$ cat config.mk
export PLATFORM = ihp-sg13g2
export DESIGN_NAME = motion_segment_executor
export DESIGN_NICKNAME = d
export VERILOG_FILES = /design/src/rtl/motion_segment_executor.sv
export SDC_FILE = /design/constraint.sdc
export NUM_CORES = 1
export LEC_CHECK = 0
export BUFFER_PORTS_ARGS = -buffer_cell sg13g2_buf_1
export CORE_MARGIN = 20
export CORE_UTILIZATION = 45
export CTS_CLUSTER_DIAMETER = 120
export CTS_CLUSTER_SIZE = 4
export DETAILED_ROUTE_END_ITERATION = 16
export GPL_ROUTABILITY_DRIVEN = 0
export HOLD_SLACK_MARGIN = 0.1
export PLACE_DENSITY = 0.6
export SYNTH_ARGS = -nofsm -noshare
export SYNTH_HDL_FRONTEND = slang
export SYNTH_SLANG_ARGS = --single-unit
export TNS_END_PERCENT = 50
$ cat constraint.sdc
create_clock -name clk -period 1.64 [get_ports clk]
set_clock_uncertainty 0.05 [all_clocks]
set_input_delay 0.164 -clock clk [delete_from_list [all_inputs] [get_ports clk]]
set_output_delay 0.164 -clock clk [all_outputs]
set_load 0.01 [all_outputs]
$ cat src/rtl/motion_segment_executor.sv
// motion_segment_executor
//   Pops 32-bit motion segments from the segment fifo and plays each one out
//   on a single stepper axis as a train of fixed-width step pulses. Direction
//   changes are followed by a setup gap before the next step edge.
//
// Ports
//   clk             system clock
//   reset           synchronous, active-high; dominant over every other input
//   enable          allows new segments to be fetched (running one completes)
//   data_available  fifo not empty
//   data_request    one-cycle pop strobe to the fifo
//   data            segment: [31] dir, [30:16] step count N, [15:0] period P
//   step_out        step pulse, PulseWidth cycles high, one per period
//   dir_out         direction level
//   busy            high whenever the controller is not IDLE
//   underrun        sticky: a segment ended with enable=1 and the fifo empty;
//                   cleared by reset or by the next segment being latched
//
// state | meaning
// ------+--------------------------------------------------------------
// IDLE  | waiting for enable && data_available; pop issued on leaving
// FETCH | waiting out the fifo read latency, latch segment on last cycle
// SETUP | direction just changed, hold step low for DirSetup cycles
// RUN   | emitting one period per step (a single silent period if N=0)

module motion_segment_executor #(
  parameter int PulseWidth  = 8,
  parameter int DirSetup    = 16,
  parameter int ReadLatency = 1,
  parameter int MinPeriod   = 16
) (
  input  logic        clk,
  input  logic        reset,
  input  logic        enable,
  input  logic        data_available,
  output logic        data_request,
  input  logic [31:0] data,
  output logic        step_out,
  output logic        dir_out,
  output logic        busy,
  output logic        underrun
);

  typedef enum logic [1:0] {
    IDLE  = 2'd0,
    FETCH = 2'd1,
    SETUP = 2'd2,
    RUN   = 2'd3
  } state_t;

  localparam int FetchW = (ReadLatency > 1) ? $clog2(ReadLatency) : 1;
  localparam int SetupW = (DirSetup > 1) ? $clog2(DirSetup) : 1;

  localparam logic [FetchW-1:0] FetchLoad = FetchW'(ReadLatency - 1);
  localparam logic [SetupW-1:0] SetupLoad = SetupW'(DirSetup - 1);
  localparam logic [15:0]       MinP      = 16'(MinPeriod);
  localparam logic [15:0]       Pw        = 16'(PulseWidth);
  localparam logic              PwMulti   = (PulseWidth > 1);

  state_t            state;
  logic [FetchW-1:0] fetch_cnt;
  logic [SetupW-1:0] setup_cnt;
  logic [15:0]       period_cnt;   // counts down Pe-1 .. 0 within a period
  logic [14:0]       step_cnt;     // steps remaining, including the current one
  logic [15:0]       pe;           // effective period of the running segment
  logic              chain;        // current fetch was issued back-to-back
  logic              step_q;

  logic        seg_dir;
  logic [14:0] seg_n;
  logic [15:0] seg_p;
  logic [15:0] seg_pe;
  logic        fetch_done;
  logic        period_end;
  logic        seg_end;
  logic        pop_ok;
  logic        launch;
  logic [15:0] step_hi_th;

  assign seg_dir = data[31];
  assign seg_n   = data[30:16];
  assign seg_p   = data[15:0];
  assign seg_pe  = (seg_p < MinP) ? MinP : seg_p;

  assign fetch_done = (state == FETCH) && (fetch_cnt == '0);
  assign period_end = (state == RUN) && (period_cnt == 16'd0);
  assign seg_end    = period_end && (step_cnt <= 15'd1);
  assign pop_ok     = enable && data_available && !reset;

  // The pop strobe is decoded from the current state so that it is always
  // qualified by the live data_available and lands in the last period cycle
  // of a segment when chaining.
  assign data_request = pop_ok && ((state == IDLE) || seg_end);

  // On a back-to-back fetch with no direction change, the latch cycle is the
  // first cycle of the new segment's first period, so the step edge spacing
  // stays exactly Pe across the segment boundary. That first cycle is driven
  // straight from the freshly valid fifo word; every later cycle is registered.
  assign launch   = fetch_done && chain && (seg_dir == dir_out) &&
                    (seg_n != 15'd0) && !reset;
  assign step_out = step_q | launch;

  // step is high while c < PulseWidth, i.e. while period_cnt >= Pe - PulseWidth
  assign step_hi_th = pe - Pw;

  always_ff @(posedge clk) begin
    if (reset) begin
      state      <= IDLE;
      fetch_cnt  <= '0;
      setup_cnt  <= '0;
      period_cnt <= 16'd0;
      step_cnt   <= 15'd0;
      pe         <= 16'd0;
      chain      <= 1'b0;
      step_q     <= 1'b0;
      dir_out    <= 1'b0;
      busy       <= 1'b0;
      underrun   <= 1'b0;
    end else begin
      case (state)
        IDLE: begin
          step_q <= 1'b0;
          if (pop_ok) begin
            state     <= FETCH;
            fetch_cnt <= FetchLoad;
            chain     <= 1'b0;
            busy      <= 1'b1;
          end
        end

        FETCH: begin
          if (fetch_cnt != '0) begin
            fetch_cnt <= fetch_cnt - 1'b1;
          end else begin
            step_cnt <= seg_n;
            pe       <= seg_pe;
            underrun <= 1'b0;
            if (seg_dir != dir_out) begin
              dir_out   <= seg_dir;
              setup_cnt <= SetupLoad;
              step_q    <= 1'b0;
              state     <= SETUP;
            end else begin
              state <= RUN;
              if (chain) begin
                // latch cycle already served as c=0
                period_cnt <= seg_pe - 16'd2;
                step_q     <= (seg_n != 15'd0) && PwMulti;
              end else begin
                period_cnt <= seg_pe - 16'd1;
                step_q     <= (seg_n != 15'd0);
              end
            end
          end
        end

        SETUP: begin
          if (setup_cnt != '0) begin
            setup_cnt <= setup_cnt - 1'b1;
          end else begin
            state      <= RUN;
            period_cnt <= pe - 16'd1;
            step_q     <= (step_cnt != 15'd0);
          end
        end

        RUN: begin
          if (period_cnt != 16'd0) begin
            period_cnt <= period_cnt - 16'd1;
            step_q     <= ((period_cnt - 16'd1) >= step_hi_th) &&
                          (step_cnt != 15'd0);
          end else if (step_cnt > 15'd1) begin
            step_cnt   <= step_cnt - 15'd1;
            period_cnt <= pe - 16'd1;
            step_q     <= 1'b1;
          end else if (pop_ok) begin
            state     <= FETCH;
            fetch_cnt <= FetchLoad;
            chain     <= 1'b1;
            step_q    <= 1'b0;
          end else begin
            state    <= IDLE;
            step_q   <= 1'b0;
            busy     <= 1'b0;
            underrun <= underrun | enable;
          end
        end

        default: begin
          state  <= IDLE;
          step_q <= 1'b0;
          busy   <= 1'b0;
        end
      endcase
    end
  end

endmodule
==> metrics.md, run 1 <==
| Metric | Value |
|---|---|
| Worst-skew pair later-pin latency | `0.30 ns` |
| Crit path required time | `1.77 ns` |
| DRC Markers | `0` |
| Yosys warning total | `1` |
| Most common cell after layout, fill and taps aside | `buf_1` |
| Gate Count Post-Synth | `703` |
| Synthesis-to-layout area growth | `28.0%` |
| Via/cell ratio | `6.29` |
| Fmax | `592 MHz` |
| # Taps | `0` |
| Iter 0 DRT Violations | `395` |
| Status | `finished, violations left` |
| Detailed Place HPWL | `17900 um` |
| CTS Buffer Depth | `2` |
| Pwr Density | `622 mW/mm2` |
| First-pass GRT wire length | `35400 um` |
| Crit path kind | `reg -> reg` |
| Detail Route Antenna Nets | `0` |
| Final instance area | `0.0118 mm2` |
| Launching point of the worst reg2reg path | `period_cnt[1]` |
| Total core area | `0.0199 mm2` |
| Area of the die | `0.0335 mm2` |
| # setup viols final | `1` |
| Root Driver | `buf_8` |
| Most frequent cells in the layout | `168 x buf_1, 93 x o21ai_1, 70 x nand2_1` |
| Final period util | `103%` |
| Reg area | `0.00285 mm2` |
| Nets | `970` |
| CTS tree | `built` |
| Synth cell types | `36` |
| Max-fanout violation count | `1` |
| Core Util, Final | `59.0%` |
| Top Ports | `41` |
| Sequential share of the synthesized area | `30.9%` |
| #FFs+latches synth | `58` |
| Maximum VDD drop | `12.0 mV` |
| Fraction of layout cells with a size suffix above 1 | `10.6%` |
| Setup TNS | `-0.0495 ns` |
| Total CTS buffers | `17` |
| Standard-cell rows | `37` |
| Hold_sp | `data[5]` |
| Netlist area before placement | `0.00920 mm2` |
| H-tree depth | `4` |
| CP startpoint kind | `register` |
| Global-route total usage across every layer | `9.23%` |
| Setup slack after layout | `-0.0495 ns` |
| Layout fillers | `1112` |
| Max-cap viol count | `0` |
| Critical path arrival | `1.82 ns` |
| GR Overflow Total | `0` |
| Fin. Hold Viols | `0` |
| Pleak | `0.578 uW` |
| Relative slew slack | `85.5%` |
| Vias | `5902` |
| Worst-Margin Slew | `0.364 ns` |
| Tmin final | `1.69 ns` |
| Number of port buffers | `40` |
| Largest net degree at the start of global routing | `17` |
| Syn Area/Cell | `13.1 um2` |
| Die Ht | `183 um` |
| Crit path from | `period_cnt[1]` |
| Sink Count | `58` |
| Multi-input logic area | `0.00554 mm2` |
| Total power | `7320 uW` |
| Vias in the first global route | `5559` |
| Per-cell routed wire length | `25.0 um` |
| RSZ-0062 raised after global routing | `yes` |
| Worst-path fanout max | `6` |
| Clock slew at reported path FFs | `0.03 ns` |
| Antenna Cells | `0` |
| Placed inst area | `0.0103 mm2` |
| Violated checks | `max-fanout violations, negative setup slack` |
| Slew Viols, Final | `0` |
| Starting Density | `46.1%` |
| Setup crit end kind | `register` |
| Worst min-delay path class | `in -> reg` |
| Drt first pass iters | `4` |
| Initial antenna violation count | `0` |
| Routed WL | `23500 um` |
| Final hold slack | `0.126 ns` |
| Die width | `183 um` |
flip-flops by register name, indices dropped and copies added (netlist names):
register,cells
underrun,1
state,2
step_cnt,15
chain,1
setup_cnt,4
dir_out,1
busy,1
step_q,1
pe,16
period_cnt,16
through the flow:
step | cells | worst slack [ns]
after global routing | 938 | -0.102
after detailed placement | 866 | -0.0883
after CTS | 910 | 0.00195
after global placement | 866 | -0.0399
final | 938 | -0.0495
after floorplan | 760 | 0.159
cells in the mapped netlist:
cell type | instances | share of area, %
nor2_2 | 5 | 0.59
xor2_1 | 11 | 1.7
and3_1 | 6 | 0.83
o21ai_1 | 93 | 9.2
or4_1 | 7 | 1.1
nor4_1 | 9 | 1.1
nand4_1 | 16 | 1.9
nor3_2 | 6 | 1.1
inv_1 | 34 | 2.0
nand2_1 | 70 | 5.5
nand2b_1 | 14 | 1.4
or3_1 | 11 | 1.5
nor4_2 | 7 | 1.7
dfrbpq_1 | 58 | 31
buf_2 | 13 | 1.3
and4_1 | 3 | 0.47
and2_1 | 7 | 0.69
buf_1 | 31 | 2.4
nor2_1 | 69 | 5.4
buf_8 | 9 | 2.3
a21o_2 | 1 | 0.16
nor2b_1 | 11 | 1.1
mux2_1 | 5 | 0.99
xnor2_1 | 24 | 3.8
tiehi | 1 | 0.079
a21oi_1 | 58 | 5.7
nand3_1 | 17 | 1.7
or2_1 | 12 | 1.2
a21oi_2 | 1 | 0.16
a22oi_1 | 29 | 3.4
nor2b_2 | 2 | 0.28
buf_4 | 13 | 2.1
a221oi_1 | 16 | 2.5
nand3b_1 | 7 | 0.97
a21o_1 | 4 | 0.55
nor3_1 | 23 | 2.3
report_power, final:
group	switching, uW	internal [uW]
registers	106	2170
clock network	585	1470
logic	1700	1280
total	2400	4930
critical path: stages, from the launching register on:
cell and delay [ns]:
dfrbpq_2 0.19, nor3_2 0.17, buf_1 0.12, buf_2 0.08, buf_1 0.07, and3_1 0.21, a21oi_1 0.12, o21ai_1 0.14
a21oi_1 0.10, nand3b_1 0.07, nand4_1 0.16, a21oi_2 0.08
layer usage:
metal | wire length, um | global-route usage, % | vias up
Metal3 | 10500 | 14.6 | 266
Metal1 | - | - | 2922
Metal2 | 11500 | 23.1 | 2708
Metal5 | 24 | 0 | -
Metal4 | 1440 | 0.297 | 6
cell families (layout without fill, tap and decap cells):
kind of cell	Yosys count	count (layout)	share of synthesized area, %
other cells	1	58	0.0789
buf+inv	100	278	10.1
xor+xnor	35	35	5.52
compound gates	202	202	21.7
flops	58	58	30.9
simple gates	302	302	30.7
mux	5	5	0.987
final cells by class:
| type | instances | area share (%) |
|---|---|---|
| Timing Repair Buffer | 221 | 17.0 |
| Sequential cell | 58 | 24.2 |
| Multi-Input combinational cell | 544 | 47.0 |
| Inverter | 34 | 1.57 |
| Clock buffer | 17 | 6.37 |
| Clock inverter | 6 | 0.277 |
| Tie cell | 58 | 3.58 |
what timing repair did:
item / in CTS / in global routing
setup buffers: 7 / 30
pin swaps: 10 / 42
endpoints found under the setup margin: 9 / 36
hold buffers: 14 / 0
resized for setup: 3 / 38
hold endpoints to repair: 16 / 0
worst paths after layout:
| check | cells past startpoint | end | slack (ns) |
|---|---|---|---|
| max | 11 | step_q | -0.05 |
| min | 4 | pe[5] | 0.13 |
| min reg2reg | 2 | underrun | 0.24 |
| max reg2reg | 11 | step_q | -0.05 |
Note: power is estimated with default switching activity, not from simulation.
==> inputs of run 2 (changes only) <==
--- a/config.mk
+++ b/config.mk
@@ -6,6 +6,7 @@
 export NUM_CORES = 1
 export LEC_CHECK = 0
 export BUFFER_PORTS_ARGS = -buffer_cell sg13g2_buf_1
+export CAP_MARGIN = 20
 export CORE_MARGIN = 20
 export CORE_UTILIZATION = 45
 export CTS_CLUSTER_DIAMETER = 120
@@ -13,7 +14,7 @@
 export DETAILED_ROUTE_END_ITERATION = 16
 export GPL_ROUTABILITY_DRIVEN = 0
 export HOLD_SLACK_MARGIN = 0.1
-export PLACE_DENSITY = 0.6
+export PLACE_DENSITY = 0.62
 export SYNTH_ARGS = -nofsm -noshare
 export SYNTH_HDL_FRONTEND = slang
 export SYNTH_SLANG_ARGS = --single-unit
==> constraint.sdc (replaced) <==
create_clock -name clk -period 1.45 [get_ports clk]
set_clock_uncertainty 0.05 [all_clocks]
set_input_delay 0.145 -clock clk [delete_from_list [all_inputs] [get_ports clk]]
set_output_delay 0.145 -clock clk [all_outputs]
set_load 0.01 [all_outputs]
==> run 2 against run 1 <==
Highest routed layer unchanged. Setup slack worse by 0.16 ns. Sequential share of layout area down 1.2 points. Via count up 5.0%. Largest cell class unchanged. Sequential power up 12%. Design area up 5.5%. Final cell count up 8.3%. Total power up 15%. Critical path depth down 2. The flow still finishes with violations (max-fanout violations, negative setup slack). Die area unchanged.
==> metrics.md, run 2 (synthesis gave the netlist of run 1 again) <==
| Metric | Value |
|---|---|
| Setup slack after layout | `-0.209 ns (-0.160 ns)` |
| Antenna Cells | `0 (unchanged)` |
| CP Cell Sequence | `nor4_2, nand4_1, buf_4, nor3_2, buf_2, a21o_2, buf_2, and2_1, buf_2` |
| Synthesis-to-layout area growth | `35.0%` |
| CP startpoint kind | `register` |
| Clock slew at reported path FFs | `0.03 ns (about the same)` |
| Violated checks | `max-fanout violations, negative setup slack` |
| GR Overflow Total | `0 (unchanged)` |
| Largest net degree at the start of global routing | `17 (unchanged)` |
| Count of non-filler cells in the finished layout | `1016 (+8.3%)` |
| Pleak | `0.547 uW (-5.5%)` |
| Worst-Margin Slew | `0.265 ns (-0.0990 ns)` |
| Vias in the first global route | `5971 (+7.4%)` |
| Total CTS buffers | `17 (unchanged)` |
| Worst-path fanout max | `2 (-4)` |
| Max-cap viol count | `0 (unchanged)` |
| Sink Count | `58 (unchanged)` |
| Critical path arrival | `1.46 ns (-0.36 ns)` |
| # Taps | `0 (unchanged)` |
| CP delay by family, top | `simple AND/OR/NAND/NOR gates` |
| Per-cell routed wire length | `23.6 um (-5.7%)` |
| # setup viols final | `38 (+37)` |
| Relative slew slack | `89.4% (+3.9 points)` |
| RSZ-0062 raised after global routing | `yes` |
| Standard-cell rows | `37 (unchanged)` |
| Die width | `183 um (unchanged)` |
| Layout fillers | `1089 (-2.1%)` |
| Most common cell after layout, fill and taps aside | `buf_1` |
| Crit path kind | `reg -> out` |
| Die Ht | `183 um (unchanged)` |
| CTS Buffer Depth | `2 (unchanged)` |
| Initial antenna violation count | `0 (unchanged)` |
| Worst-skew pair later-pin latency | `0.30 ns (about the same)` |
| CP dominant cell by count | `buf_2` |
| Tmin final | `1.66 ns` |
| Crit path required time | `1.25 ns (-0.52 ns)` |
| Starting Density | `46.1% (unchanged)` |
| Maximum VDD drop | `8.49 mV (-29%)` |
| Final period util | `114%` |
| Final hold slack | `0.117 ns (-0.00930 ns)` |
| Slowest Stage Delay on Critical Path | `0.19 ns (-0.02 ns)` |
| Nets | `1048 (+8.0%)` |
| Global-route total usage across every layer | `9.77% (+0.53 points)` |
| Top Registers | `pe (16), period_cnt (16), step_cnt (15)` |
| Slew Viols, Final | `0 (unchanged)` |
| Routed WL | `24000 um (+2.2%)` |
| Vias | `6196 (+5.0%)` |
| Slowest cell on the critical path | `dfrbpq_2` |
| Max-fanout violation count | `1 (unchanged)` |
| H-tree depth | `4 (unchanged)` |
| Via/cell ratio | `6.10 (-3.1%)` |
| Setup crit end kind | `primary output` |
| Pwr Density | `681 mW/mm2 (+9.5%)` |
| Fmax | `603 MHz` |
| Iter 0 DRT Violations | `413 (+4.6%)` |
| Root Driver | `buf_8` |
| Drt first pass iters | `4 (unchanged)` |
| Placed insts | `949 (+9.6%)` |
| First-pass GRT wire length | `37700 um (+6.6%)` |
| CTS tree | `built` |
| Most frequent cells in the layout | `236 x buf_1, 93 x o21ai_1, 69 x nand2_1` |
| Total core area | `0.0199 mm2 (unchanged)` |
| Area of the die | `0.0335 mm2 (unchanged)` |
| Worst Path Buf+Inv | `4 (+1)` |
| Detail Route Antenna Nets | `0 (unchanged)` |
| Top Ports | `41 (unchanged)` |
| Status | `finished, violations left` |
| Fraction of layout cells with a size suffix above 1 | `10.7% (+0.17 points)` |
| Fin. Hold Viols | `0 (unchanged)` |
| Worst min-delay path class | `in -> reg` |
| Detailed Place HPWL | `18400 um (+2.4%)` |
| Number of port buffers | `40 (unchanged)` |
| DRC Markers | `0 (unchanged)` |
| Setup TNS | `-4.31 ns (-4.27 ns)` |
run 2: per-layer routing:
metal / up-vias / global-route usage [%] / routed length [um]
Metal1: 3078 / - / -
Metal2: 2826 / 25.5 / 12400
Metal3: 290 / 14.2 / 9870
Metal4: 2 / 0.769 / 1740
Metal5: - / 0 / 13
run 2: worst paths after layout:
check	startpoint	to	slack, ns	cells past startpoint
max	period_cnt[8]	data_request	-0.21	9
min	data[9]	pe[9]	0.12	4
max reg2reg	period_cnt[8]	period_cnt[10]	-0.20	13
min reg2reg	setup_cnt[3]	setup_cnt[3]	0.26	2
run 2: worst register-to-register path: cells and delay by family, from the launching register on:
kind | cells | stage delay [ns]
AOI/OAI and AO/OA | 3 | 0.25
buffers and inverters | 6 | 0.56
DFF | 1 | 0.19
and+or+nand+nor | 4 | 0.46
run 2: cell type report:
| cell class | count | area, um2 | area share (%) |
|---|---|---|---|
| clock buffer | 17 | 749 | 6.04 |
| clock inverter | 6 | 32.7 | 0.263 |
| inverter | 34 | 187 | 1.51 |
| multi-input combinational | 544 | 5510 | 44.4 |
| sequential | 58 | 2850 | 23.0 |
| tie | 58 | 421 | 3.39 |
| timing repair buffer | 299 | 2660 | 21.5 |
run 2: power by group:
group          internal [uW]  total (uW)  switching [uW]
logic                   1630        3580            1950
registers               2460        2560            96.2
clock network           1660        2320             655
total                   5750        8460            2700
run 2: stage by stage:
step / setup WS [ns] / total power [uW] / instance area [um2] / util (%)
2_1_floorplan: 0.00333 / 4730 / 9610 / -
3_3_place_gp: -0.199 / 5650 / 10900 / 54.5
3_5_place_dp: -0.210 / 5730 / 10900 / 54.5
4_1_cts: -0.205 / 8310 / 12300 / 61.7
5_1_grt: -0.305 / 8890 / 12400 / 62.3
6_report: -0.209 / 8460 / 12400 / 62.3
run 2: timing repair:
action                                  CTS  global route
endpoints found under the setup margin   36            38
resized for setup                        24            28
setup buffers                            58             6
hold endpoints to repair                 19             1
pin swaps                                25            32
hold buffers                             16             1
==> inputs of run 3 (changes only) <==
--- a/config.mk
+++ b/config.mk
@@ -5,16 +5,18 @@
 export SDC_FILE = /design/constraint.sdc
 export NUM_CORES = 1
 export LEC_CHECK = 0
-export BUFFER_PORTS_ARGS = -buffer_cell sg13g2_buf_1
+export ABC_CLOCK_PERIOD_IN_PS = 1450
 export CAP_MARGIN = 20
 export CORE_MARGIN = 20
 export CORE_UTILIZATION = 45
+export CTS_BUF_LIST = sg13g2_buf_16
 export CTS_CLUSTER_DIAMETER = 120
 export CTS_CLUSTER_SIZE = 4
 export DETAILED_ROUTE_END_ITERATION = 16
+export DONT_BUFFER_PORTS = 1
 export GPL_ROUTABILITY_DRIVEN = 0
 export HOLD_SLACK_MARGIN = 0.1
-export PLACE_DENSITY = 0.62
+export PLACE_DENSITY = 0.6
 export SYNTH_ARGS = -nofsm -noshare
 export SYNTH_HDL_FRONTEND = slang
 export SYNTH_SLANG_ARGS = --single-unit
==> run 3 against run 2 <==
The run still ends with max-fanout violations, negative setup slack unresolved. Final cell count is 6.9% lower. Hold slack worse by 0.015 ns. Combinational power hardly changed. Sequential share of layout area is 0.61 points higher. Clock-buffer cell count stayed put. Clock power is 2% higher. Routed wire length is 0.45% lower. Sequential cell count stayed put. Critical path depth is 2 higher. Setup slack better by 0.018 ns. Largest cell class unchanged.
==> metrics.md, run 3 (synthesis gave the netlist of run 1 again) <==
| Metric | Value |
|---|---|
| Status | `finished, violations left` |
| Violated checks | `max-fanout violations, negative setup slack` |
| Reg2reg end | `period_cnt[1]` |
| Net Sw Frac | `32.2% (+0.23 points)` |
| Per-cell routed wire length | `25.2 um (+6.9%)` |
| Slowest cell on the critical path | `a21o_2` |
| Worst-path fanout max | `7 (+5)` |
| Hold path cells | `4 (unchanged)` |
| First-pass GRT wire length | `36200 um (-3.9%)` |
| Synthesis-to-layout area growth | `31.5%` |
| Hold endpoint | `chain` |
| Total power | `8530 uW (+0.88%)` |
| Global-route total usage across every layer | `9.37% (-0.40 points)` |
| CTS Buffer Depth | `2 (unchanged)` |
| Starting Density | `46.1% (unchanged)` |
| Core Util, Final | `60.7% (-1.6 points)` |
| Hold_sp | `enable` |
| Drt first pass iters | `5 (+1)` |
| Max-fanout violation count | `2 (+1)` |
| Setup slack after layout | `-0.192 ns (+0.0175 ns)` |
| CP dominant cell by count | `nor3_2` |
| Setup slack, reg-to-reg | `-0.19 ns (about the same)` |
| Reg area | `0.00285 mm2 (unchanged)` |
| RSZ-0062 raised after global routing | `yes` |
| DRC Markers | `0 (unchanged)` |
| Via/cell ratio | `6.16 (+1.0%)` |
| Top Registers | `pe (16), period_cnt (16), step_cnt (15)` |
| Routed WL | `23900 um (-0.45%)` |
| Nets | `978 (-6.7%)` |
| Slew Viols, Final | `0 (unchanged)` |
| CP delay by family, top | `simple AND/OR/NAND/NOR gates` |
| Critical path arrival | `1.68 ns (+0.22 ns)` |
| Crit path required time | `1.49 ns (+0.24 ns)` |
| Seq pwr share | `30.1% (about the same)` |
| Detailed Place HPWL | `18000 um (-1.7%)` |
| Clock slew at reported path FFs | `0.02 ns (about the same)` |
| Combinational Power Share | `42.1% (-0.3 points)` |
| Clk network pwr share | `27.8% (+0.4 points)` |
| Die width | `183 um (unchanged)` |
| Internal cell power | `5780 uW (+0.53%)` |
| Worst-skew pair later-pin latency | `0.21 ns (-0.09 ns)` |
| H-tree depth | `4 (unchanged)` |
| Largest net degree at the start of global routing | `53 (+36)` |
| Final period util | `113% (-1.2 points)` |
| Relative slew slack | `88.4% (-1.0 points)` |
| Initial antenna violation count | `0 (unchanged)` |
| CTS tree | `built` |
| Number of port buffers | `0 (-100%)` |
| Antenna Cells | `0 (unchanged)` |
| Sink Count | `58 (unchanged)` |
| FF-to-FF path depth | `11 (-2)` |
| CP Cell Sequence | `nor3_2, buf_1, nand4_1, buf_4, nor3_2, a21o_2, nor2b_2, buf_2, o21ai_1, a22oi_1, nor2_1` |
| Worst-Margin Slew | `0.290 ns (+0.0251 ns)` |
| Area of the die | `0.0335 mm2 (unchanged)` |
| Setup crit end kind | `register` |
| Pleak | `0.559 uW (+2.2%)` |
| Fmax | `609 MHz (+1.1%)` |
| Root Driver | `buf_16` |
| # setup viols final | `37 (-2.6%)` |
| Worst Path Buf+Inv | `3 (-1)` |
| Most common cell after layout, fill and taps aside | `buf_1` |
| Vias in the first global route | `5666 (-5.1%)` |
| GR Overflow Total | `0 (unchanged)` |
| NetSw | `2750 uW (+1.6%)` |
| Count of non-filler cells in the finished layout | `946 (-6.9%)` |
| # Taps | `0 (unchanged)` |
| Fin. Hold Viols | `0 (unchanged)` |
| Top Ports | `41 (unchanged)` |
| Fraction of layout cells with a size suffix above 1 | `12.9% (+2.2 points)` |
| Total CTS buffers | `17 (unchanged)` |
| Detail Route Antenna Nets | `0 (unchanged)` |
| Final hold slack | `0.102 ns (-0.0151 ns)` |
| Iter 0 DRT Violations | `450 (+9.0%)` |
| Vias | `5829 (-5.9%)` |
| Max-cap viol count | `0 (unchanged)` |
| Worst min-delay path class | `in -> reg` |
| Placed insts | `870 (-8.3%)` |
| Tmin final | `1.64 ns (-0.0175 ns)` |
| CP startpoint kind | `register` |
| Place WS | `-0.199 ns (+0.0116 ns)` |
| Pwr Density | `705 mW/mm2 (+3.5%)` |
| Slowest Stage Delay on Critical Path | `0.19 ns (about the same)` |
| Launching point of the worst reg2reg path | `period_cnt[5]` |
| Multi-input logic area | `0.00557 mm2 (+1.0%)` |
| Crit path kind | `reg -> reg` |
| Standard-cell rows | `37 (unchanged)` |
| Total core area | `0.0199 mm2 (unchanged)` |
| Layout fillers | `1133 (+4.0%)` |
| Die Ht | `183 um (unchanged)` |
| Most frequent cells in the layout | `158 x buf_1, 93 x o21ai_1, 69 x nand2_1` |
| Maximum VDD drop | `15.4 mV (+81%)` |
## run 3: changes by cell type in the layout (fill, tap and decap cells not counted), moves of 3 or more
cell,delta
dlygate4sd3_1,+5
buf_1,-78
nor2_2,+5
a21oi_2,+3
buf_16,+4
buf_8,-5
buf_2,+3
nor2_1,-5
a21oi_1,-3
## run 3: routing by layer
metal / GRT usage, % / up-vias / routed length [um]
Metal1: - / 2936 / -
Metal2: 23.2 / 2674 / 12100
Metal3: 14.9 / 217 / 10500
Metal4: 0.418 / 2 / 1250
Metal5: 0 / - / 1
## run 3: worst min-delay path, stage by stage
cell	delay [ns]
nand3_1	0.04
o21ai_1	0.06
nand2_1	0.04
o21ai_1	0.04
## run 3: what timing repair did
action | in CTS | in global routing
setup buffers | 17 | 13
pin swaps | 30 | 48
resized for setup | 24 | 45
endpoints found under the setup margin | 36 | 46
hold buffers | 8 | 15
endpoints found under the hold margin | 51 | 43
## run 3: layout make-up
class	count	share of cell area, %
Clock buffer	17	6.37
Inverter	34	1.57
Clock inverter	6	0.270
Tie cell	58	3.48
Timing Repair Buffer	229	18.7
Sequential cell	58	23.6
Multi-Input combinational cell	544	46.0
## run 3: power by group through the flow
stage	sequential, uW	combinational [uW]	clock (uW)
after floorplan	2530	2190	0
after global placement	2570	2960	0
after detailed placement	2570	3000	0
after CTS	2560	3220	2390
after global routing	2590	3880	2460
final	2570	3590	2370
## run 3: stage by stage
stage	instance area, um2	TNS (ns)
after global routing	12100	-7.99
after floorplan	9610	0
after detailed placement	10300	-3.83
after global placement	10300	-2.22
final	12100	-4.83
after CTS	11500	-2.08
## run 3: worst max-delay path by stage
stage | endpoint | slack, ns | cells past startpoint | start
after floorplan | step_q | 0.003 | 10 | period_cnt[0]
after global placement | step_q | -0.16 | 9 | step_cnt[5]
after detailed placement | step_q | -0.20 | 9 | period_cnt[1]
after CTS | step_q | -0.13 | 10 | period_cnt[10]
after global routing | period_cnt[1] | -0.28 | 11 | period_cnt[5]
final | period_cnt[1] | -0.19 | 11 | period_cnt[5]
